$ cat config.mk
export PLATFORM = asap7
export DESIGN_NAME = dma_desc_sched
export DESIGN_NICKNAME = d
export VERILOG_FILES = /design/src/rtl/dma_desc_sched_pkg.sv /design/src/rtl/dma_desc_sched.sv
export SDC_FILE = /design/constraint.sdc
export NUM_CORES = 1
export LEC_CHECK = 0
export BUFFER_PORTS_ARGS = -buffer_cell BUFx2_ASAP7_75t_R
export CAP_MARGIN = 0
export CORE_ASPECT_RATIO = 0.6
export CORE_MARGIN = 1
export CORE_UTILIZATION = 49
export CORNER = BC
export DETAILED_ROUTE_END_ITERATION = 7
export HOLD_SLACK_MARGIN = 8.0
export PLACE_DENSITY = 0.83
export SYNTH_ARGS = -nofsm -noshare
export SYNTH_HDL_FRONTEND = slang
export SYNTH_SLANG_ARGS = --single-unit
$ cat constraint.sdc
# times in ps, capacitances in fF
create_clock -name clk -period 320 [get_ports clk]
set_clock_uncertainty 20 [all_clocks]
set_input_delay 64 -clock clk [delete_from_list [all_inputs] [get_ports clk]]
set_output_delay 64 -clock clk [all_outputs]
set_load 1 [all_outputs]
$ cat src/rtl/dma_desc_sched_pkg.sv
`default_nettype none
// ==========================================================================
// dma_desc_sched_pkg : descriptor, state and error types for the scheduler
// Revision 1.0
// ==========================================================================
`ifndef DMA_DATA_WIDTH
`define DMA_DATA_WIDTH 512
`endif

package dma_desc_sched_pkg;

  localparam int DMA_BEAT_BYTES = `DMA_DATA_WIDTH / 8;
  localparam int DMA_BEAT_LSB   = $clog2(DMA_BEAT_BYTES);

  typedef struct packed {
    logic [31:0] src_addr;
    logic [31:0] dst_addr;
    logic [31:0] num_bytes;
  } s_dma_desc_t;

  typedef enum logic [2:0] {
    IDLE   = 3'd0,
    SCAN   = 3'd1,
    LAUNCH = 3'd2,
    WAIT   = 3'd3,
    DONE   = 3'd4
  } dma_sched_st_t;

  typedef enum logic [1:0] {
    DMA_ERR_NONE  = 2'd0,
    DMA_ERR_DESC  = 2'd1,
    DMA_ERR_ABORT = 2'd2
  } dma_err_t;

  // Streamers move whole beats only, so length and both addresses must be beat aligned.
  function automatic logic desc_valid(input s_dma_desc_t d);
    return (d.num_bytes != '0) &&
           (d.num_bytes[DMA_BEAT_LSB-1:0] == '0) &&
           (d.src_addr[DMA_BEAT_LSB-1:0] == '0) &&
           (d.dst_addr[DMA_BEAT_LSB-1:0] == '0);
  endfunction

endpackage
`default_nettype wire

$ cat src/rtl/dma_desc_sched.sv
`default_nettype none
// ==========================================================================
// dma_desc_sched : walks CSR descriptor slots and launches rd/wr streamers
// Revision 1.0
// ==========================================================================
module dma_desc_sched
  import dma_desc_sched_pkg::*;
#(
  parameter  int NUM_DESC = 4,
  localparam int DIDX_W   = (NUM_DESC > 1) ? $clog2(NUM_DESC) : 1
) (
  input  logic                clk,
  input  logic                rst_n,
  input  logic                dma_go_i,
  input  logic                dma_abort_i,
  input  logic [NUM_DESC-1:0] dma_desc_en_i,
  input  s_dma_desc_t         dma_desc_i [NUM_DESC],
  output s_dma_desc_t         dma_desc_o,
  output logic                dma_rd_stream_valid_o,
  input  logic                dma_rd_stream_done_i,
  output logic                dma_wr_stream_valid_o,
  input  logic                dma_wr_stream_done_i,
  output logic                dma_busy_o,
  output logic                dma_done_o,
  output dma_err_t            dma_err_o,
  output logic [DIDX_W-1:0]   dma_cur_desc_o
);

  localparam logic [DIDX_W-1:0] LAST_IDX = DIDX_W'(NUM_DESC - 1);

  dma_sched_st_t     state_q, state_d;
  logic [DIDX_W-1:0] idx_q, idx_d;
  s_dma_desc_t       desc_q, desc_d;
  dma_err_t          err_q, err_d;
  logic              rd_valid_q, rd_valid_d;
  logic              wr_valid_q, wr_valid_d;
  logic              busy_q, busy_d;
  logic              done_q, done_d;
  logic              rd_flag_q, rd_flag_d;
  logic              wr_flag_q, wr_flag_d;
  logic              abort_pend_q, abort_pend_d;

  always_comb begin
    state_d      = state_q;
    idx_d        = idx_q;
    desc_d       = desc_q;
    err_d        = err_q;
    rd_valid_d   = 1'b0;
    wr_valid_d   = 1'b0;
    busy_d       = busy_q;
    done_d       = 1'b0;
    rd_flag_d    = rd_flag_q;
    wr_flag_d    = wr_flag_q;
    abort_pend_d = abort_pend_q;

    if (dma_abort_i && (state_q == SCAN || state_q == LAUNCH || state_q == WAIT)) begin
      abort_pend_d = 1'b1;
    end

    case (state_q)
      IDLE: begin
        if (dma_go_i) begin
          err_d        = DMA_ERR_NONE;
          idx_d        = '0;
          abort_pend_d = 1'b0;
          busy_d       = 1'b1;
          state_d      = SCAN;
        end
      end
      SCAN: begin
        if (abort_pend_d) begin
          err_d   = DMA_ERR_ABORT;
          done_d  = 1'b1;
          state_d = DONE;
        end else if (dma_desc_en_i[idx_q]) begin
          if (desc_valid(dma_desc_i[idx_q])) begin
            desc_d     = dma_desc_i[idx_q];
            rd_valid_d = 1'b1;
            wr_valid_d = 1'b1;
            state_d    = LAUNCH;
          end else begin
            err_d   = DMA_ERR_DESC;
            done_d  = 1'b1;
            state_d = DONE;
          end
        end else if (idx_q == LAST_IDX) begin
          done_d  = 1'b1;
          state_d = DONE;
        end else begin
          idx_d = idx_q + 1'b1;
        end
      end
      LAUNCH: begin
        rd_flag_d = 1'b0;
        wr_flag_d = 1'b0;
        state_d   = WAIT;
      end
      WAIT: begin
        rd_flag_d = rd_flag_q | dma_rd_stream_done_i;
        wr_flag_d = wr_flag_q | dma_wr_stream_done_i;
        if (rd_flag_d && wr_flag_d) begin
          // Last slot finishes straight into DONE so it is never rescanned.
          if (idx_q == LAST_IDX) begin
            if (abort_pend_d) err_d = DMA_ERR_ABORT;
            done_d  = 1'b1;
            state_d = DONE;
          end else begin
            idx_d   = idx_q + 1'b1;
            state_d = SCAN;
          end
        end
      end
      DONE: begin
        busy_d       = 1'b0;
        abort_pend_d = 1'b0;
        state_d      = IDLE;
      end
      default: state_d = IDLE;
    endcase
  end

  always_ff @(posedge clk or negedge rst_n) begin
    if (!rst_n) begin
      state_q      <= IDLE;
      idx_q        <= '0;
      desc_q       <= '0;
      err_q        <= DMA_ERR_NONE;
      rd_valid_q   <= 1'b0;
      wr_valid_q   <= 1'b0;
      busy_q       <= 1'b0;
      done_q       <= 1'b0;
      rd_flag_q    <= 1'b0;
      wr_flag_q    <= 1'b0;
      abort_pend_q <= 1'b0;
    end else begin
      state_q      <= state_d;
      idx_q        <= idx_d;
      desc_q       <= desc_d;
      err_q        <= err_d;
      rd_valid_q   <= rd_valid_d;
      wr_valid_q   <= wr_valid_d;
      busy_q       <= busy_d;
      done_q       <= done_d;
      rd_flag_q    <= rd_flag_d;
      wr_flag_q    <= wr_flag_d;
      abort_pend_q <= abort_pend_d;
    end
  end

  assign dma_desc_o            = desc_q;
  assign dma_rd_stream_valid_o = rd_valid_q;
  assign dma_wr_stream_valid_o = wr_valid_q;
  assign dma_busy_o            = busy_q;
  assign dma_done_o            = done_q;
  assign dma_err_o             = err_q;
  assign dma_cur_desc_o        = idx_q;

endmodule
`default_nettype wire

---- Word-level counts from Yosys, hierarchy flattened ----
Cells that the tools add are included.
word-level totals
  logic and storage cells ................. 96
  bits of input ports ..................... 394
  bits in registers ....................... 109
cells by class
  multiplexer cells ....................... 43
  equal/unequal tests ..................... 14
  $lt $le $gt $ge ......................... 2
  reduce and logical (&&, ||, !) cells .... 20
  add/sub/neg operators ................... 1
  bitwise logic cells ..................... 4
operator list
  operator              count
  $bmux W96 S2          1
  $mux W96              2
  $reduce_bool A32 Y1   1
  $mux W2               11
  $mux W3               7
  $logic_not A6 Y1      3
  $mux W1               13
  $pmux W2 S3           2
  $pmux W3 S4           1
  $pmux W1 S2           5
  $reduce_and A7 Y1     1
  $eq A3 B2 Y1 const B  2
  $ne A2 B1 Y1 const B  3
  $ne A2 B2 Y1 const B  3
  $logic_and A1 B1 Y1   5
  $reduce_and A5 Y1     1
  $ne A4 B1 Y1 const B  1
  $reduce_and A4 Y1     1
  $reduce_bool A2 Y1    2
  $eq A3 B1 Y1 const B  1
  $eq A3 B3 Y1 const B  1
  $ge A3 B3 Y1 const B  1
  $logic_not A3 Y1      1
  $lt A2 B3 Y1 const B  1
  12 further kinds      14

---- Logic depth before layout (Yosys ltp) ----
Gate-level depths: netlist of the first run.
  depth after elaboration ................. 12
  gate-level depth with buffers ........... 12
  depth with buffers taken out ............ 7

---- Worst setup path after synthesis of the first run ----
Ideal clock, no wire load.
  path type ............................... reg2reg
  from .................................... register idx_q[0] (netlist: dma_cur_desc_o[0])
  to ...................................... register state_q[1]
  library setup time ...................... 14.6 ps
  period minus slack after synthesis ...... 284.1 ps
  buffers on the path ..................... 4
  stages on the path, launching flop included .. 12
  arrival time ............................ 249.5 ps
  required time ........................... 285.4 ps
  slack ................................... 35.9 ps
  cell sequence ........................... DFFASRHQNx1 -> BUFx6f -> INVx3 -> BUFx2 -> OA211x2 -> OR4x1 -> NOR3x1 -> NAND3x2 -> NOR3x2 -> BUFx6f -> BUFx6f -> OA21x2
between the ends
  longest elaborated chain between the ends .. 12
  elaborated cells between the ends (all ways) .. 20
RTL lines
  element                                                         RTL line                                            source
  from (decl)                                                     dma_desc_sched.sv:32                                logic [DIDX_W-1:0] idx_q, idx_d;
  from (signal assigned)                                          dma_desc_sched.sv:137                               idx_q <= idx_d;
  $not A2 Y3 (implied by the code)                                dma_desc_sched.sv:76                                if (desc_valid(dma_desc_i[idx_q])) begin
  $bmux W96 S2                                                    dma_desc_sched.sv:76
  $mux W96 (2 in a row)                                           -
  $reduce_bool A32 Y1 / $logic_not A6 Y1 (equally long branches)  dma_desc_sched_pkg.sv:37, dma_desc_sched_pkg.sv:38
  $logic_and A1 B1 Y1                                             dma_desc_sched_pkg.sv:37                            return (d.num_bytes != '0) &&
  $logic_and A1 B1 Y1                                             dma_desc_sched_pkg.sv:38                            (d.num_bytes[DMA_BEAT_LSB-1:0] == '0) &&
  $logic_and A1 B1 Y1                                             dma_desc_sched_pkg.sv:39                            (d.src_addr[DMA_BEAT_LSB-1:0] == '0) &&
  $mux W3                                                         dma_desc_sched.sv:76
  $mux W3                                                         dma_desc_sched.sv:75                                end else if (dma_desc_en_i[idx_q]) begin
  $mux W3                                                         dma_desc_sched.sv:71                                if (abort_pend_d) begin
  $pmux W3 S4                                                     dma_desc_sched.sv:60                                case (state_q)
  to (signal assigned)                                            dma_desc_sched.sv:136                               state_q <= state_d;
  to (decl)                                                       dma_desc_sched.sv:31                                dma_sched_st_t state_q, state_d;
Several ways; a longest one is shown, not always the timed one. The select of a mux whose other input is x is not followed.
A chain may end at the register's enable or synchronous reset.

---- Worst setup path in the final report of the first run ----
  from .................................... register idx_q[0] (netlist: dma_cur_desc_o[0])
  to ...................................... register desc_q (netlist bit dma_desc_o[40])
between the ends
  longest elaborated chain between the ends .. 9
  elaborated cells between the ends (all ways) .. 14
RTL lines
  element                                                         RTL line                                            source
  $not A2 Y3 (implied by the code)                                dma_desc_sched.sv:76, dma_desc_sched.sv:77
  $bmux W96 S2                                                    dma_desc_sched.sv:76, dma_desc_sched.sv:77
  $mux W96 (implied by the code) (2 in a row)                     dma_desc_sched.sv:77                                desc_d = dma_desc_i[idx_q];
  $reduce_bool A32 Y1 / $logic_not A6 Y1 (equally long branches)  dma_desc_sched_pkg.sv:37, dma_desc_sched_pkg.sv:38
  $logic_and A1 B1 Y1                                             dma_desc_sched_pkg.sv:37
  $logic_and A1 B1 Y1                                             dma_desc_sched_pkg.sv:38
  $logic_and A1 B1 Y1                                             dma_desc_sched_pkg.sv:39
  $reduce_and A4 Y1 (no line)                                     -
  to (signal assigned)                                            dma_desc_sched.sv:138                               desc_q <= desc_d;
  to (decl)                                                       dma_desc_sched.sv:33                                s_dma_desc_t desc_q, desc_d;
Several ways; a longest one is shown, not always the timed one. The select of a mux whose other input is x is not followed.

==> flow_summary.rst, run 1 <==
.. list-table::
   :header-rows: 1

   * - Metric
     - Value
   * - Result of the run
     - finished, violations left
   * - Failing checks
     - setup timing
   * - Max Clock Freq
     - 3.04 GHz
   * - Number of flip-flops and latches in the synthesized netlist
     - 109
   * - M3 layer wire length in the routed design
     - 1.74 mm
   * - DIE HEIGHT
     - 14.8 um
   * - Cell types with the largest area share after synthesis
     - DFFASRHQNx1, OA21x2, AND2x2
   * - Worst Setup SP
     - dma_cur_desc_o[0]$_DFFE_PN0P_
   * - Detailed-router iteration count before antenna repair
     - 4
   * - Shortest clock period the worst path allows after layout
     - 329 ps
   * - Top-level I/O count
     - 498
   * - Core utilization of the finished layout
     - 0.691
   * - Launching element type of the critical path
     - flip-flop
   * - Hold path start
     - dma_go_i
   * - Total negative slack for setup checks
     - -183 ps
   * - Post-synthesis async set-or-reset flop share
     - 1.00
   * - Worst ir drop on vdd
     - 0.00543 V
   * - Clock slew seen by the registers of the worst setup and hold paths
     - 28 ps
   * - Area of combinational cells with multiple inputs
     - 79.9 um^2
   * - Gate family responsible for the most delay along the worst path
     - buffers and inverters
   * - TritonCTS clock tree
     - done
   * - Proportion of netlist area held by the largest area contributor
     - 0.311
   * - Clock Sinks
     - 109
   * - Avg Cell Area, Syn
     - 0.122 um^2
   * - CTS Root Cell
     - BUFx4
   * - DRC violation count after routing
     - 0
   * - Final count of negative-setup-slack endpoints
     - 57
   * - Width of the die
     - 23.3 um
   * - Effective utilization at floorplan
     - 0.505
   * - Synthesized area
     - 133 um^2
   * - Maximum capacitance violations
     - 0
   * - Cell-by-cell listing of the critical path
     - BUFx6f > INVx4 > BUFx10 > BUFx10 > AO21x1 > OR2x2 > OA21x2 > OR4x1 > OA21x2
   * - YS warnings
     - 1
   * - Slack of the critical path
     - -8.93 ps
   * - Wire length on M2
     - 1.42 mm
   * - Detailed placement HPWL
     - 3.40 mm
   * - Final #Nets
     - 2,057
   * - Vias in the first global route
     - 11,853
   * - RD Place Congestion
     - 0.606
   * - Antenna Cells
     - 0
   * - Endpoints failing hold
     - 0
   * - Count of non-filler cells in the finished layout
     - 1,760
   * - Largest net degree at the start of global routing
     - 76
   * - CP peak stage delay
     - 47 ps
   * - Die footprint
     - 344 um^2
   * - Area of all sequential standard cells
     - 41.3 um^2
   * - Synthesis-to-finish area growth
     - 37.0%
   * - P per Cell Area
     - 14,700 nW/um^2
   * - Source of the worst register-to-register timing path
     - dma_cur_desc_o[0]$_DFFE_PN0P_
   * - Number of distinct standard cells referenced by the synthesized netlist
     - 33
   * - Worst hold path type
     - in -> reg
   * - Iteration-0 DRC count of the detailed router
     - 280
   * - Worst Tran Pin Value
     - 177 ps
   * - Total CTS buffers
     - 9
   * - Prevailing post-synth register cell
     - DFFASRHQNx1
   * - GRT Util Overall
     - 0.141
   * - Endpoint required time on the critical path
     - 352 ps
   * - Number of H-tree levels
     - 3
   * - Most common library cells after synthesis
     - AND2x2, OA21x2, AO21x1
   * - Post-synthesis cell count
     - 1,086
   * - Setup repair after global routing missed its margin
     - yes
   * - Post-synthesis sequential area ratio
     - 0.311
   * - Routed wire length on M4
     - 777 um
   * - DRT Wirelength
     - 4.27 mm
   * - Largest fanout of any net on the critical path
     - 75
   * - Headroom to the max-slew limit
     - 0.448
   * - Average vias per placed instance
     - 7.36
   * - Post-route cell area
     - 182 um^2
   * - Insertion delay of the later-clocked pin in the worst-skew pair
     - 55 ps
   * - Type of element capturing the critical path
     - flip-flop
   * - Core Rows
     - 46
   * - Worst R2R Setup Slack
     - -9 ps
   * - Number of nets with antenna violations after detailed routing
     - 0
   * - Classification of the worst setup path
     - reg -> reg
   * - Routed length per placed instance
     - 2.42 um
   * - Number of buffers and inverters on the critical path
     - 4
   * - Number of filler cells placed in the layout
     - 1,368
   * - Leak Pwr
     - 116 nW
   * - Placed cells
     - 1,725
   * - Most instantiated library cell after synthesis
     - AND2x2
   * - Core area
     - 264 um^2
   * - Gr ovfl total
     - 0
   * - Count of port buffers added during placement
     - 497
   * - Placed cell areas
     - 174 um^2
   * - Number of vias in the routed layout
     - 12,955
   * - Part of the cycle the worst path needs
     - 1.03
   * - First-pass GRT wire length
     - 6.12 mm
   * - Critical path data arrival time
     - 361 ps
   * - Maximum buffer depth of the clock tree
     - 2
   * - Fraction of layout instances using a drive strength above 1
     - 0.601
   * - Area leader, netlist
     - DFFASRHQNx1
   * - Slowest CP cell
     - DFFASRHQNx1
   * - Pins Over Slew Limit
     - 0
   * - Post-Route Hold Slack
     - 10.9 ps
-- worst reg2reg max path, delay by kind of cell (launching register included) --
family / cells / stage delay (ps)
AO/OA/AOI/OAI: 3 / 113
buffers and inverters: 4 / 103
flip-flops: 1 / 46
AND/OR/NAND/NOR: 2 / 44
-- cell usage in the layout (no fill, tap or decap), types with 38 or more instances in the layout --
cell type	Yosys	final
AO21x1	124	124
AND2x2	163	141
BUFx2	81	499
OR4x1	95	94
INVx1	121	121
DFFASRHQNx1	109	109
TIEHIx1	1	109
OR2x2	66	66
AO211x2	38	38
OA21x2	142	142
-- state kept, by name, indices dropped and copies added, names as in the netlist --
register / count
dma_busy_o: 1
dma_desc_o: 96
dma_done_o: 1
dma_wr_stream_valid_o: 1
wr_flag_q: 1
abort_pend_q: 1
dma_cur_desc_o: 2
dma_err_o: 2
state_q: 3
rd_flag_q: 1
-- area by class of cell --
| class | instances | area share |
|---|---|---|
| multi-input cells | 757 | 0.438 |
| flip-flops and latches | 109 | 0.227 |
| clock inverters | 7 | 0.0103 |
| tie cells | 109 | 0.0262 |
| repair buffers | 554 | 0.249 |
| clock buffers | 9 | 0.00504 |
| well taps | 92 | 0.0147 |
| inverters | 123 | 0.0299 |
-- what timing repair did --
action                                  in CTS  in global routing
pin swaps                                    0                 20
setup buffers                                1                  7
gates cloned                                 0                  9
endpoints found under the setup margin      90                 89
resized for setup                            0                 66
hold endpoints to repair                     4                  1
hold buffers                                 1                  1
-- through the flow --
| stage | power [mW] | setup slack, ps |
|---|---|---|
| finish | 2.68 | -8.93 |
| CTS | 2.56 | 4.61 |
| floorplan | 1.98 | 35.9 |
| detailed placement | 2.23 | -6.72 |
| global route | 2.77 | -9.52 |
| global placement | 2.22 | -3.07 |
-- logic make-up after synthesis --
group                  Yosys count  share of synthesized area
flip-flops                     109                      0.311
buffers and inverters          219                     0.0988
AO/OA/AOI/OAI                  365                      0.314
AND/OR/NAND/NOR                392                      0.276
other                            1                   0.000329
-- report_power, final --
group	total (mW)	switching, mW	leakage, nW	internal, mW
clock	0.328	0.226	1.71	0.102
combinational	1.96	0.907	102	1.05
sequential	0.394	0.0217	11.5	0.373
-- metal layers --
metal	up-vias	share of wire	GRT usage
M7	-	0	0
M6	0	0	0
M5	2	0.076	0.0568
M4	330	0.18	0.0723
M3	1341	0.41	0.244
M2	6517	0.33	0.327
M1	4765	-	-
-- final timing paths --
path                            depth (start not counted)                          to
worst max-delay path                                    9  dma_desc_o[40]$_DFFE_PN0P_
worst min-delay path                                    3      abort_pend_q$_DFF_PN0_
worst max register to register                          9  dma_desc_o[40]$_DFFE_PN0P_
worst min register to register                          1       wr_flag_q$_DFFE_PN0P_
max in group asynchronous                               4  dma_desc_o[94]$_DFFE_PN0P_
min in group asynchronous                               3  dma_desc_o[68]$_DFFE_PN0P_
Note: power is estimated with default switching activity, not from simulation.
==> run 2: changes to the inputs <==
--- a/config.mk
+++ b/config.mk
@@ -7,7 +7,7 @@
 export LEC_CHECK = 0
 export BUFFER_PORTS_ARGS = -buffer_cell BUFx2_ASAP7_75t_R
 export CAP_MARGIN = 0
-export CORE_ASPECT_RATIO = 0.6
+export CORE_ASPECT_RATIO = 2
 export CORE_MARGIN = 1
 export CORE_UTILIZATION = 49
 export CORNER = BC
==> flow_summary.rst, run 2 (synthesis results as in run 1) <==
.. list-table::
   :header-rows: 1

   * - Metric
     - Value
   * - TritonCTS clock tree
     - done (unchanged)
   * - Pins Over Slew Limit
     - 0 (unchanged)
   * - Total negative slack for setup checks
     - 0 ps (was -183 ps)
   * - Shortest clock period the worst path allows after layout
     - 319 ps (was 329 ps)
   * - M3 layer wire length in the routed design
     - 1.81 mm (was 1.74 mm)
   * - Largest fanout of any net on the critical path
     - 38 (was 75)
   * - Post-route cell area
     - 180 um^2 (was 182 um^2)
   * - Placed cells
     - 1,805 (was 1,725)
   * - Iteration-0 DRC count of the detailed router
     - 233 (was 280)
   * - DRC violation count after routing
     - 0 (unchanged)
   * - Setup repair after global routing missed its margin
     - yes (unchanged)
   * - Placed cell areas
     - 176 um^2 (was 174 um^2)
   * - Top-level I/O count
     - 498 (unchanged)
   * - Die footprint
     - 345 um^2 (was 344 um^2)
   * - Classification of the worst setup path
     - reg -> reg (unchanged)
   * - Synthesis-to-finish area growth
     - 35.1% (was 37.0%)
   * - Number of nets with antenna violations after detailed routing
     - 0 (unchanged)
   * - Clock Sinks
     - 109 (unchanged)
   * - Routed length per placed instance
     - 2.23 um (was 2.42 um)
   * - Core utilization of the finished layout
     - 0.666 (was 0.691)
   * - Wire length on M2
     - 1.32 mm (was 1.42 mm)
   * - Antenna Cells
     - 0 (unchanged)
   * - P per Cell Area
     - 14,500 nW/um^2 (was 14,700 nW/um^2)
   * - Largest net degree at the start of global routing
     - 55 (was 76)
   * - Type of element capturing the critical path
     - flip-flop (unchanged)
   * - Insertion delay of the later-clocked pin in the worst-skew pair
     - 44 ps (was 55 ps)
   * - Endpoint required time on the critical path
     - 338 ps (was 352 ps)
   * - Leak Pwr
     - 109 nW (was 116 nW)
   * - Worst Tran Pin Value
     - 145 ps (was 177 ps)
   * - Max Clock Freq
     - 3.14 GHz (was 3.04 GHz)
   * - Count of port buffers added during placement
     - 497 (unchanged)
   * - Vias in the first global route
     - 12,135 (was 11,853)
   * - Final count of negative-setup-slack endpoints
     - 0 (was 57)
   * - Routed wire length on M4
     - 762 um (was 777 um)
   * - Endpoints failing hold
     - 0 (unchanged)
   * - DIE HEIGHT
     - 25.3 um (was 14.8 um)
   * - Headroom to the max-slew limit
     - 0.547 (was 0.448)
   * - Result of the run
     - completed (was finished, violations left)
   * - Clock slew seen by the registers of the worst setup and hold paths
     - 16 ps (was 28 ps)
   * - Critical path data arrival time
     - 337 ps (was 361 ps)
   * - DRT Wirelength
     - 4.08 mm (was 4.27 mm)
   * - Worst ir drop on vdd
     - 0.00513 V (was 0.00543 V)
   * - Detailed-router iteration count before antenna repair
     - 4 (unchanged)
   * - Number of H-tree levels
     - 3 (unchanged)
   * - Part of the cycle the worst path needs
     - 0.996 (was 1.03)
   * - Core Rows
     - 86 (was 46)
   * - Count of non-filler cells in the finished layout
     - 1,827 (was 1,760)
   * - Most frequent standard cell in the layout excluding fill and tap cells
     - BUFx2 (unchanged)
   * - Fraction of layout instances using a drive strength above 1
     - 0.597 (was 0.601)
   * - First-pass GRT wire length
     - 6.14 mm (was 6.12 mm)
   * - Width of the die
     - 13.7 um (was 23.3 um)
   * - RD Place Congestion
     - 0.625 (was 0.606)
   * - Average vias per placed instance
     - 6.83 (was 7.36)
   * - Worst hold path type
     - in -> async (was in -> reg)
   * - Total power consumption of the routed design
     - 2.61 mW (was 2.68 mW)
   * - Maximum buffer depth of the clock tree
     - 2 (unchanged)
   * - Number of filler cells placed in the layout
     - 1,424 (was 1,368)
   * - Hold-fix buffer count after cts
     - 0 (was 1)
   * - Number of flip-flops under the largest register name
     - 96 (unchanged)
   * - GRT Util Overall
     - 0.141 (about the same)
   * - Core area
     - 270 um^2 (was 264 um^2)
   * - Top library cells by usage in the layout, fill and taps aside
     - BUFx2, AND2x2, OA21x2, AO21x1, INVx1 (was BUFx2, OA21x2, AND2x2, AO21x1, INVx1)
   * - Effective utilization at floorplan
     - 0.493 (was 0.505)
   * - CTS Root Cell
     - BUFx8 (was BUFx4)
   * - Gr ovfl total
     - 0 (unchanged)
   * - Final #Nets
     - 2,044 (was 2,057)
   * - Maximum capacitance violations
     - 0 (unchanged)
   * - Launching element type of the critical path
     - flip-flop (unchanged)
   * - Detailed placement HPWL
     - 3.41 mm (was 3.40 mm)
   * - Total CTS buffers
     - 9 (unchanged)
   * - Number of vias in the routed layout
     - 12,472 (was 12,955)
run 2: cell types whose count changed in the layout (fill, tap and decap cells not counted), moves of 3 or more:
cell,previous run,this run
AND2x2,141,163
AND2x4,22,0
BUFx12f,9,1
BUFx3,15,18
BUFx4,11,1
BUFx8,0,10
INVx11,3,0
run 2: timing repair:
action	CTS	global route
setup buffers	0	6
endpoints found under the setup margin	0	103
gates resized for setup	0	12
run 2: path summary, 6_finish.rpt:
path                                                from                    endpoint  slack (ps)  cells past startpoint
max                        dma_cur_desc_o[0]$_DFFE_PN0P_  dma_desc_o[95]$_DFFE_PN0P_           1                     10
min                                                rst_n  dma_desc_o[30]$_DFFE_PN0P_           9                      1
max reg2reg                dma_cur_desc_o[0]$_DFFE_PN0P_  dma_desc_o[95]$_DFFE_PN0P_           1                     10
min reg2reg                        wr_flag_q$_DFFE_PN0P_       wr_flag_q$_DFFE_PN0P_          20                      1
max in group asynchronous                          rst_n  dma_desc_o[78]$_DFFE_PN0P_         185                      2
min in group clk                   wr_flag_q$_DFFE_PN0P_       wr_flag_q$_DFFE_PN0P_          20                      1
run 2: area by class of cell:
cell class                      instances  area (um^2)  area share
Inverter                              123         5.42      0.0302
Clock inverter                          5        0.889     0.00495
Tap cell                              172         5.02      0.0279
Clock buffer                           11         1.98      0.0110
Tie cell                              109         4.77      0.0265
Sequential cell                       109         41.3       0.230
Multi-Input combinational cell        757         78.6       0.437
Timing Repair Buffer                  541         41.7       0.232
run 2: metal layers:
layer / GRT usage / share of wire
M4: 0.0898 / 0.19
M2: 0.304 / 0.32
M7: 0 / 0
M3: 0.263 / 0.44
M5: 0.0403 / 0.044
M6: 0 / 0
run 2: report_power, final:
group / internal, mW / leakage (nW) / switching, mW / total, mW
clock network: 0.174 / 2.12 / 0.186 / 0.359
logic: 0.976 / 95.1 / 0.873 / 1.85
registers: 0.375 / 11.5 / 0.0228 / 0.397
run 2: worst max-delay path, stage by stage, from the launching register on:
cell and delay (ps):
DFFASRHQNx1 49, BUFx6f 19, INVx3 13, BUFx3 21, OA211x2 30, OR4x1 29
NOR3x1 17, NAND3x2 19, BUFx6f 24, OR4x1 35, OA21x2 14
run 2: stage by stage:
step | hold slack [ps] | worst slack, ps
after global placement | 17.7 | 9.37
after global routing | 8.15 | -2.99
after floorplan | 16.8 | 35.9
final | 9.29 | 1.21
after detailed placement | 18.8 | 7.13
after CTS | 11.2 | 2.14
==> run 3: changes to the inputs <==
--- a/config.mk
+++ b/config.mk
@@ -7,13 +7,15 @@
 export LEC_CHECK = 0
 export BUFFER_PORTS_ARGS = -buffer_cell BUFx2_ASAP7_75t_R
 export CAP_MARGIN = 0
+export CELL_PAD_IN_SITES_DETAIL_PLACEMENT = 0
+export CELL_PAD_IN_SITES_GLOBAL_PLACEMENT = 1
 export CORE_ASPECT_RATIO = 2
 export CORE_MARGIN = 1
-export CORE_UTILIZATION = 49
+export CORE_UTILIZATION = 36
 export CORNER = BC
 export DETAILED_ROUTE_END_ITERATION = 7
 export HOLD_SLACK_MARGIN = 8.0
-export PLACE_DENSITY = 0.83
+export PLACE_DENSITY_LB_ADDON = 0.1
 export SYNTH_ARGS = -nofsm -noshare
 export SYNTH_HDL_FRONTEND = slang
 export SYNTH_SLANG_ARGS = --single-unit
==> flow_summary.rst, run 3 (synthesis results as in run 1) <==
.. list-table::
   :header-rows: 1

   * - Metric
     - Value
   * - Result of the run
     - completed (unchanged)
   * - Number of nets with antenna violations after detailed routing
     - 0 (unchanged)
   * - M3 layer wire length in the routed design
     - 2.12 mm (was 1.81 mm)
   * - Number of flip-flops under the largest register name
     - 96 (unchanged)
   * - Largest net degree at the start of global routing
     - 56 (was 55)
   * - Number of H-tree levels
     - 3 (unchanged)
   * - Register share of total power
     - 0.145 (was 0.153)
   * - Synthesis-to-finish area growth
     - 38.5% (was 35.1%)
   * - Routed length per placed instance
     - 2.38 um (was 2.23 um)
   * - Worst ir drop on vdd
     - 0.00425 V (was 0.00513 V)
   * - Vias in the first global route
     - 11,855 (was 12,135)
   * - Gr ovfl total
     - 0 (unchanged)
   * - Internal power consumption
     - 1.57 mW (was 1.52 mW)
   * - GRT Util Overall
     - 0.118 (was 0.141)
   * - Most used routing layer in global routing
     - M2 (unchanged)
   * - Final count of negative-setup-slack endpoints
     - 0 (unchanged)
   * - Fraction of layout instances using a drive strength above 1
     - 0.604 (was 0.597)
   * - TritonCTS clock tree
     - done (unchanged)
   * - P per Cell Area
     - 14,700 nW/um^2 (was 14,500 nW/um^2)
   * - DRC violation count after routing
     - 0 (unchanged)
   * - Endpoint required time on the critical path
     - 331 ps (was 338 ps)
   * - Headroom to the max-slew limit
     - 0.609 (was 0.547)
   * - Die footprint
     - 455 um^2 (was 345 um^2)
   * - Post-CTS Repair Setup Buffers
     - 0 (unchanged)
   * - Detailed placement HPWL
     - 3.75 mm (was 3.41 mm)
   * - Average vias per placed instance
     - 6.48 (was 6.83)
   * - Detailed-router iteration count before antenna repair
     - 4 (unchanged)
   * - Most frequent standard cell in the layout excluding fill and tap cells
     - BUFx2 (unchanged)
   * - Insertion delay of the later-clocked pin in the worst-skew pair
     - 46 ps (was 44 ps)
   * - Clock share of power
     - 0.142 (was 0.138)
   * - P_sw
     - 1.14 mW (was 1.08 mW)
   * - Part of the cycle the worst path needs
     - 0.986 (was 0.996)
   * - Maximum capacitance violations
     - 0 (unchanged)
   * - Max Clock Freq
     - 3.17 GHz (was 3.14 GHz)
   * - Width of the die
     - 15.6 um (was 13.7 um)
   * - Core utilization of the finished layout
     - 0.504 (was 0.666)
   * - Core area
     - 366 um^2 (was 270 um^2)
   * - Number of filler cells placed in the layout
     - 2,171 (was 1,424)
   * - CTS Root Cell
     - BUFx8 (unchanged)
   * - Total CTS buffers
     - 9 (unchanged)
   * - Number of vias in the routed layout
     - 12,212 (was 12,472)
   * - Total negative slack for setup checks
     - 0 ps (unchanged)
   * - Routed wire length on M4
     - 599 um (was 762 um)
   * - Critical path data arrival time
     - 326 ps (was 337 ps)
   * - Clock slew seen by the registers of the worst setup and hold paths
     - 18 ps (was 16 ps)
   * - Switching share of power
     - 0.422 (was 0.415)
   * - Setup repair after global routing missed its margin
     - yes (unchanged)
   * - Pins Over Slew Limit
     - 0 (unchanged)
   * - Maximum buffer depth of the clock tree
     - 2 (unchanged)
   * - Launching element type of the critical path
     - flip-flop (unchanged)
   * - Top-level I/O count
     - 498 (unchanged)
   * - Final #Nets
     - 2,073 (was 2,044)
   * - Wire length on M2
     - 1.60 mm (was 1.32 mm)
   * - Proportion of power drawn by combinational gates
     - 0.714 (was 0.710)
   * - Classification of the worst setup path
     - reg -> reg (unchanged)
   * - Type of element capturing the critical path
     - flip-flop (unchanged)
   * - Antenna Cells
     - 0 (unchanged)
   * - Area of combinational cells with multiple inputs
     - 78.6 um^2 (unchanged)
   * - Clock Sinks
     - 109 (unchanged)
   * - RD Place Congestion
     - 0.590 (was 0.625)
   * - Largest fanout of any net on the critical path
     - 35 (was 38)
   * - DIE HEIGHT
     - 29.2 um (was 25.3 um)
   * - Endpoints failing hold
     - 0 (unchanged)
   * - Leak Pwr
     - 112 nW (was 109 nW)
   * - Global routing M3 resource utilization
     - 0.236 (was 0.263)
   * - Core Rows
     - 100 (was 86)
   * - Top library cells by usage in the layout, fill and taps aside
     - BUFx2, AND2x2, OA21x2, AO21x1, INVx1 (unchanged)
   * - Global routing usage on M2
     - 0.242 (was 0.304)
   * - M4 Track Usage GR
     - 0.0680 (was 0.0898)
   * - Area of all sequential standard cells
     - 41.3 um^2 (unchanged)
   * - Shortest clock period the worst path allows after layout
     - 315 ps (was 319 ps)
   * - Worst hold path type
     - in -> async (unchanged)
   * - DRT Wirelength
     - 4.49 mm (was 4.08 mm)
   * - Iteration-0 DRC count of the detailed router
     - 178 (was 233)
   * - First-pass GRT wire length
     - 6.77 mm (was 6.14 mm)
   * - Count of port buffers added during placement
     - 497 (unchanged)
   * - Worst Tran Pin Value
     - 125 ps (was 145 ps)
   * - Effective utilization at floorplan
     - 0.364 (was 0.493)
[run 3: cell types whose count changed in the layout (fill, tap and decap cells not counted)]
cell / delta
BUFx8: -1
INVx3: -2
INVx11: +1
CKINVDCx6p67: +2
BUFx12: -1
BUFx4: -1
CKINVDCx10: +2
INVx5: +1
BUFx3: +28
BUFx12f: +2
INVx4: -2
BUFx2: +1
BUFx5: -1
[run 3: through the flow]
step	power [mW]	setup WS [ps]	instance area, um^2	hold WS (ps)	std cells
3_3_place_gp	2.32	10.2	180	17.8	1867
5_1_grt	2.82	0.0414	184	8.44	1884
6_report	2.71	4.51	184	10.9	1884
4_1_cts	2.71	7.43	184	9.16	1884
2_1_floorplan	1.98	35.9	138	16.8	1194
3_5_place_dp	2.32	7.98	180	18.4	1867
[run 3: power by group through the flow]
stage	logic (mW)	registers, mW	clock network (mW)
2_1_floorplan	1.58	0.398	0
5_1_grt	2.02	0.393	0.406
6_report	1.94	0.392	0.385
3_3_place_gp	1.92	0.402	0
4_1_cts	1.93	0.392	0.390
3_5_place_dp	1.92	0.402	0
[run 3: timing repair]
item	in CTS	in global routing
resized for setup	0	7
endpoints found under the hold margin	10	0
hold buffers	1	0
endpoints found under the setup margin	0	79
[run 3: final cells by class]
class	count	share of cell area
multi-input cells	757	0.426
clock inverters	7	0.0121
tie cells	109	0.0259
well taps	200	0.0317
inverters	123	0.0296
flip-flops and latches	109	0.224
clock buffers	9	0.00855
repair buffers	570	0.242
[run 3: worst max-delay path: stages, from the launching register on]
cell,delay (ps)
DFFASRHQNx1,43
BUFx6f,20
BUFx6f,17
AND2x2,21
AO211x2,19
AOI22x1,11
AND4x1,26
AND4x2,37
BUFx6f,20
OR4x1,18
OA21x2,16
[run 3: metal layers]
layer,vias up,part of all wire
M1,4797,-
M2,6411,0.35
M3,836,0.47
M4,166,0.13
M5,2,0.041
M6,0,0
M7,-,0
[run 3: path summary, 6_finish.rpt]
kind / endpoint / depth (start not counted) / slack [ps] / startpoint
max: dma_desc_o[52]$_DFFE_PN0P_ / 10 / 5 / dma_cur_desc_o[0]$_DFFE_PN0P_
min: dma_desc_o[80]$_DFFE_PN0P_ / 2 / 11 / rst_n
max reg2reg: dma_desc_o[52]$_DFFE_PN0P_ / 10 / 5 / dma_cur_desc_o[0]$_DFFE_PN0P_
min reg2reg: dma_err_o[1]$_DFFE_PN0P_ / 1 / 18 / dma_err_o[1]$_DFFE_PN0P_
max in group asynchronous: dma_desc_o[40]$_DFFE_PN0P_ / 3 / 197 / rst_n
min in group clk: abort_pend_q$_DFF_PN0_ / 3 / 18 / dma_go_i
